## src/rtl/ppu_spr_shift.sv

```systemverilog
// Sprite output stage: eight slot shifters, priority mux
// and the sticky sprite-0 hit flag.
module ppu_spr_shift (
  input  logic       clk,
  input  logic       reset,
  input  logic [9:0] x_idx,
  input  logic [9:0] scanline,
  input  logic       ld_en,
  input  logic [2:0] ld_slot,
  input  logic [7:0] ld_pt_lo,
  input  logic [7:0] ld_pt_hi,
  input  logic [7:0] ld_attr,
  input  logic [7:0] ld_x,
  input  logic       ld_spr0,
  input  logic [3:0] bg_pixel,
  input  logic       show_spr,
  input  logic       show_spr_left,
  input  logic       show_bg_left,
  output logic [3:0] pixel,
  output logic       spr_behind,
  output logic       spr0_hit
);

  logic [7:0] pt_lo [8];
  logic [7:0] pt_hi [8];
  logic [7:0] xcnt  [8];
  logic [1:0] pal   [8];
  logic [7:0] prio;
  logic [7:0] is0;

  logic       vis_line;
  logic       shift_en;
  logic       ld_win;
  logic       left;
  logic       mask;
  logic       hit_ok;
  logic [1:0] cand [8];
  logic [7:0] opq;
  logic       win;
  logic [3:0] win_pix;
  logic       win_prio;

  logic unused_ok;
  assign unused_ok = &{1'b0, ld_attr[7],
                       ld_attr[4:2], bg_pixel[3:2]};

  function automatic logic [7:0] rev8(
    input logic [7:0] v
  );
    for (int i = 0; i < 8; i++) rev8[i] = v[7-i];
  endfunction

  assign vis_line = scanline >= 10'd1 &&
                    scanline <= 10'd240;
  assign shift_en = vis_line && x_idx >= 10'd1 &&
                    x_idx <= 10'd256;
  assign ld_win   = x_idx >= 10'd257 &&
                    x_idx <= 10'd320;
  assign left     = x_idx <= 10'd8;
  assign mask     = !show_spr ||
                    (!show_spr_left && left);

  // Lowest slot wins: scan high to low, last hit sticks.
  always_comb begin
    win      = 1'b0;
    win_pix  = 4'd0;
    win_prio = 1'b0;
    opq      = 8'd0;
    for (int i = 0; i < 8; i++) begin
      cand[i] = {pt_hi[i][7], pt_lo[i][7]};
      opq[i]  = xcnt[i] == 8'd0 && cand[i] != 2'd0;
    end
    for (int i = 7; i >= 0; i--) begin
      if (opq[i]) begin
        win      = 1'b1;
        win_pix  = {pal[i], cand[i]};
        win_prio = prio[i];
      end
    end
  end

  assign hit_ok = shift_en && |(opq & is0) &&
                  bg_pixel[1:0] != 2'd0 && show_spr &&
                  x_idx != 10'd256 &&
                  !(left && (!show_spr_left ||
                             !show_bg_left));

  always_ff @(posedge clk) begin
    if (reset) begin
      pixel      <= 4'd0;
      spr_behind <= 1'b0;
      spr0_hit   <= 1'b0;
      prio       <= 8'd0;
      is0        <= 8'd0;
      for (int i = 0; i < 8; i++) begin
        pt_lo[i] <= 8'd0;
        pt_hi[i] <= 8'd0;
        xcnt[i]  <= 8'd0;
        pal[i]   <= 2'd0;
      end
    end else begin
      if (shift_en && win && !mask) begin
        pixel      <= win_pix;
        spr_behind <= win_prio;
      end else begin
        pixel      <= 4'd0;
        spr_behind <= 1'b0;
      end
      if (scanline == 10'd0 && x_idx == 10'd1)
        spr0_hit <= 1'b0;
      else if (hit_ok)
        spr0_hit <= 1'b1;
      for (int i = 0; i < 8; i++) begin
        if (shift_en) begin
          if (xcnt[i] != 8'd0) begin
            xcnt[i] <= xcnt[i] - 8'd1;
          end else begin
            pt_lo[i] <= {pt_lo[i][6:0], 1'b0};
            pt_hi[i] <= {pt_hi[i][6:0], 1'b0};
          end
        end
        if (x_idx == 10'd257) begin
          pt_lo[i] <= 8'd0;
          pt_hi[i] <= 8'd0;
          is0[i]   <= 1'b0;
        end
        if (ld_win && ld_en && ld_slot == 3'(i)) begin
          pt_lo[i] <= ld_attr[6] ? rev8(ld_pt_lo)
                                 : ld_pt_lo;
          pt_hi[i] <= ld_attr[6] ? rev8(ld_pt_hi)
                                 : ld_pt_hi;
          pal[i]   <= ld_attr[1:0];
          prio[i]  <= ld_attr[5];
          is0[i]   <= ld_spr0;
          xcnt[i]  <= ld_x;
        end
      end
    end
  end

endmodule

```

## config.mk

```make
export PLATFORM = ihp-sg13g2
export DESIGN_NAME = ppu_spr_shift
export DESIGN_NICKNAME = d
export VERILOG_FILES = /design/src/rtl/ppu_spr_shift.sv
export SDC_FILE = /design/constraint.sdc
export NUM_CORES = 1
export LEC_CHECK = 0
export BUFFER_PORTS_ARGS = -buffer_cell sg13g2_buf_4
export CORE_ASPECT_RATIO = 0.75
export CORE_UTILIZATION = 60
export CTS_CLUSTER_DIAMETER = 80
export DETAILED_ROUTE_END_ITERATION = 8
export GPL_ROUTABILITY_DRIVEN = 0
export PLACE_DENSITY = 0.81
export RECOVER_POWER = 25
export SLEW_MARGIN = 10
export SYNTH_ARGS = -nofsm -noshare
export SYNTH_HDL_FRONTEND = slang
export SYNTH_SLANG_ARGS = --single-unit
```

## constraint.sdc

```tcl
create_clock -name clk -period 1.84 [get_ports clk]
set_input_delay 0.368 -clock clk [delete_from_list [all_inputs] [get_ports clk]]
set_output_delay 0.368 -clock clk [all_outputs]
set_load 0.03 [all_outputs]
```

==> results of run 1 <==
## logic make-up after synthesis
family / count (synthesis) / synth area share (%)
mux: 31 / 2.41
xor+xnor: 14 / 0.870
buf+inv: 198 / 6.69
flops: 230 / 48.2
compound gates: 368 / 16.0
simple gates: 683 / 25.8
other cells: 1 / 0.0311
## state kept, by name (all words and copies together) (netlist names)
signal      cells
is0             8
spr_behind      1
pixel           4
prio            8
pal            16
pt_lo          64
pt_hi          64
spr0_hit        1
xcnt           64
## routing by layer
metal / global-route usage (%) / part of all wire [%] / vias to the layer above
Metal5: 0 / 0.11 / -
Metal4: 0.217 / 4.6 / 6
Metal2: 30.0 / 48 / 5589
Metal1: - / - / 6062
Metal3: 21.9 / 48 / 442
## synth_stat cells, drive strengths merged
cell and count:
a21o 12, a221oi 15, nor2b 26, mux2 31
nand4 16, o21ai 135, or4 9, or3 2
nand3b 8, xor2 7, nor4 34, a22oi 129
and3 7, tiehi 1, nand2b 21, xnor2 7
and2 47, dfrbpq 230, nand3 98, and4 7
inv 54, nor2 46, nor3 65, or2 14
nand2 283, buf 144, a21oi 77
## power groups by stage
stage | clock network, mW | logic (mW) | registers, mW
after detailed placement | 0 | 0.618 | 6.92
after CTS | 4.40 | 0.622 | 6.86
after global routing | 4.57 | 0.695 | 6.87
after floorplan | 0 | 0.378 | 6.91
final | 4.40 | 0.638 | 6.87
after global placement | 0 | 0.604 | 6.92
## area by class of cell
class,instances,area (um2)
clock buffers,41,1660
clock inverters,1,7.26
fillers,1696,9810
inverters,54,294
multi-input cells,1096,10500
flip-flops and latches,230,11300
tie cells,230,1670
repair buffers,259,2620
## worst max path at each step
stage | startpoint | endpoint | cells past startpoint
after global routing | x_idx[2] | pt_hi[1][26] | 10
after CTS | x_idx[4] | pt_hi[0][15] | 13
after detailed placement | x_idx[2] | pt_hi[0][15] | 13
final | x_idx[8] | pt_hi[0][15] | 12
after floorplan | x_idx[4] | pt_hi[1][22] | 10
after global placement | scanline[0] | pt_lo[0][14] | 10
## worst register-to-register path, stage delays in order, from the launching register on
cell and delay [ps]:
sg13g2_dfrbpq_1 200, sg13g2_or3_1 240, sg13g2_nor3_1 380, sg13g2_nand2_1 120, sg13g2_nand3_1 60, sg13g2_buf_1 240, sg13g2_buf_16 150, sg13g2_mux2_1 160
## per-stage QoR
step / hold slack, ps / total power, mW / util [%]
2_1_floorplan: 261 / 7.29 / -
3_3_place_gp: 270 / 7.52 / 70.0
3_5_place_dp: 275 / 7.54 / 70.0
4_1_cts: 226 / 11.9 / 74.4
5_1_grt: 224 / 12.1 / 74.1
6_report: 250 / 11.9 / 74.1
## timing repair
| action | CTS | global route |
|---|---|---|
| gates resized for setup | 1 | 2 |
| setup buffers | 0 | 0 |
| hold endpoints to repair | 0 | 0 |
| endpoints found under the setup margin | 1 | 4 |
==> metrics.json, run 1 <==
{
  "outcome": "complete, no violations",
  "critical-path-slowest-cell": "sg13g2_nor4_1",
  "whs_endpoint": "xcnt[0][23]",
  "pin_count_of_the_biggest_net_entering_global_routing": 9,
  "fin_ws_ps": 96.1,
  "totalWireLength_mm": 52.8,
  "ir_drop_uv": 18800,
  "final.setup_skew_ps": 6.50,
  "grt_pass1_wl_mm": 81.6,
  "gr-total-overflow": 0,
  "worstReg2RegEnd": "pt_lo[1][20]",
  "critical_path.reg2reg.startpoint": "xcnt[1][16]",
  "fin_tns_setup_ps": 0,
  "netlist_area_um2": 23400,
  "critPathLaunchType": "primary input",
  "initial_core_util_pct": 61.7,
  "p_sw_share_pct": 16.5,
  "clkPwrFrac_pct": 37.0,
  "cp.required_ps": 1990,
  "drc": 0,
  "die_area_um2": 54100,
  "clock_sink_count": 230,
  "clk-insertion-delay-late_ps": 290,
  "placement.setup.worst_slack_ps": -256,
  "metal3RoutedLength_mm": 25.2,
  "post_cts_hold_buffers": 0,
  "timing.final.crit_period_ps": 1740,
  "drt-metal2-wl_mm": 25.2,
  "die_h_um": 206,
  "htree_num_levels": 3,
  "worstHoldStart": "reset",
  "max_stage_delay_ps": 210,
  "cp_cell_sequence": "buf_4 > nor2b_2 > nand4_1 > nor4_1 > buf_4 > buf_8 > buf_1 > buf_2 > buf_1 > and2_1 > nor3_1 > nor3_1",
  "max_freq_ghz": 0.573,
  "tapCellCount": 0,
  "metal4_wirelength_mm": 2.43,
  "dp_hpwl_mm": 40.4,
  "coreArea_um2": 37800,
  "total_switching_power_mw": 1.96,
  "final_cell_mix": "283 x sg13g2_nand2_1, 230 x sg13g2_dfrbpq_1, 230 x sg13g2_tiehi, 156 x sg13g2_buf_1, 135 x sg13g2_o21ai_1",
  "clockRootBuffer": "sg13g2_buf_8",
  "port_buffers": 65,
  "maxCapViolations": 0,
  "setup.worst_path.class": "in -> reg",
  "floorplan.rows": 44,
  "timing.max_slew.rel_slack_pct": 82.3,
  "fin_cells": 1911,
  "pwr-share-comb_pct": 5.4,
  "arrival_time_at_the_worst_endpoint_ps": 1900,
  "min-delay-path-class": "in -> reg",
  "route.detailed.vias_per_inst": 6.33,
  "die_w_um": 263,
  "r2r_cells": 7,
  "most_common_cell_after_layout_fill_and_taps_aside": "sg13g2_nand2_1",
  "top_level_ports": 72,
  "worstPathBufferInverterCount": 6,
  "end_kind": "register",
  "yosysSeqAreaShare_pct": 48.2,
  "static-leakage-power_nw": 780,
  "dpl.cell_count": 1869,
  "yosysUniqueCellTypes": 36,
  "drt-wirelength-per-cell_um": 27.6,
  "first_iter_violations": 825,
  "final_layout_size_suffix_gt1_share_pct": 9.00,
  "postRouteAntennaNets": 0,
  "synthToLayoutAreaGrowth_pct": 20.0,
  "avg_synthesized_cell_area_um2": 15.3,
  "synth.ff_latch_count": 230,
  "numCtsBuffers": 38,
  "final_hold_viol_count": 0,
  "setup_viol_count_final": 0,
  "number_of_warnings_printed_during_yosys_synthesis": 1,
  "clk_path_buf_depth": 3,
  "placement.cell_area_um2": 26500,
  "drtPass1Iterations": 4,
  "finished_cell_area_um2": 28000,
  "grt_use_total_pct": 12.8,
  "design.final.nets": 1975,
  "synth_largest_type_area_fraction_pct": 48.2,
  "n_antenna_cell": 0,
  "slew_violations": 0,
  "first_global_vias": 11956,
  "pwr-share-seq_pct": 57.7,
  "rsz0062_at_grt": "no",
  "syn-instance-count": 1525,
  "period_share_pct": 94.8,
  "post-synth-top-area-cell": "sg13g2_dfrbpq_1",
  "routed-via-count": 12099,
  "timing.hold.worst_path_depth": 2,
  "cts.reportedPaths.clkPinSlew_ps": 30,
  "reg2reg_setup_slack_ps": 170,
  "power_per_cell_area_nw_per_um2": 425,
  "post_synth_main_area_contributors": "sg13g2_dfrbpq_1 48%, sg13g2_nand2_1 8.8%, sg13g2_a22oi_1 6.0%",
  "tritoncts": "built",
  "tightest_slew_ps": 445,
  "antenna_violations_before_repair": 0,
  "worst-path-max-fanout": 8,
  "max_fanout_violation_count": 0,
  "internal_power_mw": 9.94,
  "cp_top_family": "simple AND/OR/NAND/NOR gates"
}
Note: power is estimated with default switching activity, not from simulation.
==> run 2, diff against run 1 <==
--- a/config.mk
+++ b/config.mk
@@ -7,8 +7,9 @@
 export LEC_CHECK = 0
 export BUFFER_PORTS_ARGS = -buffer_cell sg13g2_buf_4
 export CORE_ASPECT_RATIO = 0.75
+export CORE_MARGIN = 30
 export CORE_UTILIZATION = 60
-export CTS_CLUSTER_DIAMETER = 80
+export CTS_CLUSTER_DIAMETER = 100
 export DETAILED_ROUTE_END_ITERATION = 8
 export GPL_ROUTABILITY_DRIVEN = 0
 export PLACE_DENSITY = 0.81
==> constraint.sdc (replaced) <==
create_clock -name clk -period 1.84 [get_ports clk]
set_input_delay 0.092 -clock clk [delete_from_list [all_inputs] [get_ports clk]]
set_output_delay 0.092 -clock clk [all_outputs]
set_load 0.03 [all_outputs]
==> run 2 against run 1 <==
Compared with the run above:
- maximum frequency increased by 2.3%
- combinational power shrank 3%
- sequential power about the same
- clock skew up 6.3 ps
- critical path depth shrank 6
- sequential share of layout area grew 0.57 points
- clock-buffer cell count did not move
- die area grew 23%
- via count increased by 0.22%
- final cell count is 1.5% lower
- cell area fell by 1.4%
==> metrics.json, run 2 (synthesis gave the netlist of run 1 again) <==
{
  "first_iter_violations": 971,
  "clk-insertion-delay-late_ps": 300,
  "most_common_cell_after_layout_fill_and_taps_aside": "sg13g2_nand2_1",
  "setup_viol_count_final": 0,
  "numCtsBuffers": 38,
  "die_h_um": 231,
  "route.detailed.vias_per_inst": 6.44,
  "power_per_cell_area_nw_per_um2": 430,
  "dp_hpwl_mm": 41.2,
  "setup.worst_path.class": "reg -> reg",
  "multi_input_logic_area_um2": 10500,
  "die_w_um": 288,
  "die_area_um2": 66500,
  "end_kind": "register",
  "clockRootBuffer": "sg13g2_buf_8",
  "outcome": "complete, no violations",
  "drtPass1Iterations": 7,
  "final_cell_mix": "283 x sg13g2_nand2_1, 230 x sg13g2_dfrbpq_1, 230 x sg13g2_tiehi, 149 x sg13g2_buf_1, 135 x sg13g2_o21ai_1",
  "top_level_ports": 72,
  "pin_count_of_the_biggest_net_entering_global_routing": 9,
  "initial_core_util_pct": 60.4,
  "critPathLaunchType": "register",
  "coreArea_um2": 38700,
  "postRouteAntennaNets": 0,
  "first_global_vias": 11607,
  "placement.cell_area_um2": 25900,
  "synthToLayoutAreaGrowth_pct": 18.3,
  "final_hold_viol_count": 0,
  "slew_violations": 0,
  "floorplan.rows": 45,
  "cts_repair_resize_count": 0,
  "drt-wirelength-per-cell_um": 28.4,
  "drc": 0,
  "clk_path_buf_depth": 3,
  "cts.reportedPaths.clkPinSlew_ps": 30,
  "static-leakage-power_nw": 850,
  "grt_pass1_wl_mm": 81.4,
  "finished_cell_area_um2": 27600,
  "timing.max_slew.rel_slack_pct": 81.4,
  "antenna_violations_before_repair": 0,
  "grt_use_total_pct": 10.4,
  "timing.final.crit_period_ps": 1700,
  "post_cts_hold_buffers": 7,
  "port_buffers": 65,
  "htree_num_levels": 3,
  "ir_drop_uv": 22700,
  "rsz0062_at_grt": "no",
  "max_fanout_violation_count": 0,
  "design.final.nets": 1947,
  "worst-path-max-fanout": 8,
  "gr-total-overflow": 0,
  "final.setup_skew_ps": 12.8,
  "tapCellCount": 0,
  "period_share_pct": 92.6,
  "final_layout_size_suffix_gt1_share_pct": 7.54,
  "fin_tns_setup_ps": 0,
  "max_freq_ghz": 0.587,
  "post_cts.repair.setup_buffers": 0,
  "filler_cell_count": 1793,
  "cp.required_ps": 2010,
  "clock_sink_count": 230,
  "tightest_slew_ps": 466,
  "arrival_time_at_the_worst_endpoint_ps": 1880,
  "routed-via-count": 12126,
  "n_antenna_cell": 0,
  "tritoncts": "built",
  "largestRegisters": "pt_hi (64), pt_lo (64), xcnt (64)",
  "layout.area.seq_um2": 11300,
  "min-delay-path-class": "in -> reg",
  "maxCapViolations": 0,
  "totalWireLength_mm": 53.5
}
-- run 2: changes by cell type in the layout (fill, tap and decap cells not counted), sizes merged --
cell / before / now
dlygate4sd2: 0 / 1
dlygate4sd3: 0 / 7
buf: 300 / 264
-- run 2: area by class of cell --
class / count / area share, %
tie: 230 / 6.04
sequential: 230 / 40.8
inverter: 54 / 1.06
clock inverter: 1 / 0.0263
multi-input combinational: 1096 / 38.0
timing repair buffer: 231 / 8.08
clock buffer: 41 / 6.02
-- run 2: where the power goes --
| part | internal (mW) | switching [mW] |
|---|---|---|
| logic | 0.206 | 0.416 |
| registers | 6.84 | 0.0256 |
| clock network | 2.88 | 1.50 |
| total | 9.93 | 1.95 |
-- run 2: path summary, 6_finish.rpt --
| kind | from | end | slack, ps | depth (start not counted) |
|---|---|---|---|---|
| setup / recovery | xcnt[0][21] | pt_hi[0][18] | 140 | 6 |
| hold / removal | ld_x[5] | xcnt[1][21] | 40 | 3 |
| setup reg to reg | xcnt[0][21] | pt_hi[0][18] | 140 | 6 |
| hold reg to reg | pt_lo[0][18] | pt_lo[0][19] | 280 | 2 |
-- run 2: critical path, stage by stage (launching register included) --
cell and delay [ps]:
sg13g2_dfrbpq_1 200, sg13g2_nor4_1 340, sg13g2_nand2_1 300, sg13g2_nor2_1 440, sg13g2_buf_8 190, sg13g2_nand2_1 60, sg13g2_nand2_1 40
-- run 2: through the flow --
step / instances / total power [mW] / hold slack, ps / setup slack (ps) / utilization (%)
after floorplan: 1754 / 7.29 / 259 / 398 / -
after global placement: 1834 / 7.49 / 266 / 137 / 67.0
after detailed placement: 1834 / 7.51 / 273 / 64.0 / 67.0
after CTS: 1883 / 11.9 / 15.4 / 216 / 71.7
after global routing: 1883 / 12.1 / 11.7 / 49.1 / 71.4
final: 1883 / 11.9 / 38.8 / 136 / 71.4
-- run 2: per-layer routing --
metal | routed length, um | vias up | GRT usage, %
Metal5 | 52 | - | 0
Metal4 | 3410 | 11 | 0.433
Metal3 | 24400 | 613 | 17.1
Metal2 | 25600 | 5492 | 24.8
Metal1 | - | 6010 | -
==> run 3, diff against run 2 <==
==> constraint.sdc (replaced) <==
create_clock -name clk -period 1.7 [get_ports clk]
set_input_delay 0.085 -clock clk [delete_from_list [all_inputs] [get_ports clk]]
set_output_delay 0.085 -clock clk [all_outputs]
set_load 0.03 [all_outputs]
==> run 3 against run 2 <==
Compared with the run above:
- flip-flop and latch count did not move
- die area did not move
- cell area rose by 1.0%
- clock power rose by 8.0%
- critical path type unchanged
- critical endpoint is now pt_hi[1][18]
- highest routed layer unchanged
==> metrics.json, run 3 (synthesis gave the netlist of run 1 again) <==
{
  "setup_viol_count_final": 0,
  "clockRootBuffer": "sg13g2_buf_8",
  "coreArea_um2": 38700,
  "clock_sink_count": 230,
  "final_core_util_pct": 72.1,
  "dpl.cell_count": 1854,
  "fin_ws_ps": 77.9,
  "cts.reportedPaths.clkPinSlew_ps": 30,
  "static-leakage-power_nw": 842,
  "timing.max_slew.rel_slack_pct": 84.0,
  "clkPwrFrac_pct": 36.9,
  "tapCellCount": 0,
  "die_area_um2": 66500,
  "power_per_cell_area_nw_per_um2": 460,
  "period_share_pct": 95.4,
  "gr-total-overflow": 0,
  "total_switching_power_mw": 2.09,
  "p_sw_share_pct": 16.3,
  "most_common_cell_after_layout_fill_and_taps_aside": "sg13g2_nand2_1",
  "drt-metal2-wl_mm": 26.1,
  "worst-path-max-fanout": 8,
  "final.setup_skew_ps": 5.72,
  "antenna_violations_before_repair": 0,
  "max_fanout_violation_count": 0,
  "min-delay-path-class": "in -> reg",
  "pwr-share-seq_pct": 57.8,
  "rsz0062_at_grt": "no",
  "cp.required_ps": 1870,
  "first_iter_violations": 824,
  "critPathLaunchType": "register",
  "dp_hpwl_mm": 41.8,
  "metal3RoutedLength_mm": 24.0,
  "die_w_um": 288,
  "drtPass1Iterations": 5,
  "synthToLayoutAreaGrowth_pct": 19.5,
  "drc": 0,
  "end_kind": "register",
  "numCtsBuffers": 38,
  "maxCapViolations": 0,
  "final_layout_size_suffix_gt1_share_pct": 8.44,
  "routed-via-count": 12168,
  "outcome": "complete, no violations",
  "final_hold_viol_count": 0,
  "tightest_slew_ps": 400,
  "largestRegisters": "pt_hi (64), pt_lo (64), xcnt (64)",
  "slew_violations": 0,
  "ir_drop_uv": 11000,
  "tritoncts": "built",
  "initial_core_util_pct": 60.4,
  "arrival_time_at_the_worst_endpoint_ps": 1790,
  "placement.setup.worst_slack_ps": -1.79,
  "floorplan.rows": 45,
  "filler_cell_count": 1751,
  "metal4_wirelength_mm": 3.62,
  "totalWireLength_mm": 54.1,
  "htree_num_levels": 3,
  "pin_count_of_the_biggest_net_entering_global_routing": 9,
  "timing.final.crit_period_ps": 1620,
  "pwr-share-comb_pct": 5.3,
  "first_global_vias": 11922,
  "clk-insertion-delay-late_ps": 290,
  "postRouteAntennaNets": 0,
  "design.final.nets": 1970,
  "grt_pass1_wl_mm": 82.4,
  "setup.worst_path.class": "reg -> reg",
  "final_cell_mix": "283 x sg13g2_nand2_1, 230 x sg13g2_dfrbpq_1, 230 x sg13g2_tiehi, 155 x sg13g2_buf_1, 135 x sg13g2_o21ai_1",
  "die_h_um": 231,
  "max_freq_ghz": 0.616,
  "clk_path_buf_depth": 3,
  "drt-wirelength-per-cell_um": 28.4,
  "fin_cells": 1907,
  "route.detailed.vias_per_inst": 6.38,
  "n_antenna_cell": 0,
  "internal_power_mw": 10.8,
  "port_buffers": 65,
  "grt_use_total_pct": 10.4,
  "top_level_ports": 72
}
## run 3: changes by cell type in the layout (fill, tap and decap cells not counted), moves of 4 or more
cell	change
sg13g2_buf_8	+4
sg13g2_buf_1	+6
sg13g2_buf_2	+7
sg13g2_buf_4	+9
## run 3: path summary, 6_finish.rpt
kind                                    from            to  slack, ps  cells past startpoint
worst min register to register  pt_hi[0][29]  pt_hi[0][30]        280                      2
worst max-delay path             xcnt[1][19]  pt_hi[1][18]         80                      7
worst max register to register   xcnt[1][19]  pt_hi[1][18]         80                      7
worst min-delay path                 ld_x[6]   xcnt[0][14]         30                      3
## run 3: metal layers
| metal | vias to the layer above | global-route usage [%] | share of wire [%] |
|---|---|---|---|
| Metal3 | 555 | 17.0 | 44 |
| Metal5 | - | 0.162 | 0.58 |
| Metal4 | 23 | 0.547 | 6.7 |
| Metal2 | 5545 | 24.8 | 48 |
| Metal1 | 6045 | - | - |
## run 3: critical path, cell delays in order (launching register included)
cell and delay, ps:
sg13g2_dfrbpq_1 200, sg13g2_or4_1 220, sg13g2_nor3_1 330, sg13g2_buf_2 200
sg13g2_nand2_1 70, sg13g2_nand3_1 100, sg13g2_buf_2 180, sg13g2_mux2_1 190
## run 3: power by group through the flow
stage	registers [mW]	logic [mW]	clock network [mW]
after global placement	7.49	0.629	0
after global routing	7.43	0.738	4.92
after floorplan	7.48	0.410	0
after CTS	7.43	0.656	4.75
final	7.43	0.677	4.74
after detailed placement	7.49	0.646	0
## run 3: through the flow
stage / cell area [um2] / total power, mW / TNS (ps) / hold slack (ps)
6_report: 27900 / 12.8 / 0 / 32.2
5_1_grt: 27900 / 13.1 / 0 / 16.0
3_3_place_gp: 26200 / 8.12 / 0 / 266
2_1_floorplan: 25000 / 7.89 / 0 / 252
4_1_cts: 28000 / 12.8 / 0 / 11.1
3_5_place_dp: 26200 / 8.13 / -1.79 / 270
## run 3: repair_timing
action / 4_1_cts / 5_1_grt
endpoints found under the hold margin: 10 / 0
endpoints found under the setup margin: 0 / 13
resized for setup: 0 / 1
hold buffers: 5 / 0
setup buffers: 0 / 5
## run 3: area by class of cell
cell class | count | area [um2] | area share (%)
Sequential cell | 230 | 11300 | 40.4
Clock buffer | 41 | 1660 | 5.96
Clock inverter | 2 | 10.9 | 0.0390
Inverter | 54 | 294 | 1.05
Timing Repair Buffer | 254 | 2520 | 9.01
Tie cell | 230 | 1670 | 5.98
Multi-Input combinational cell | 1096 | 10500 | 37.6
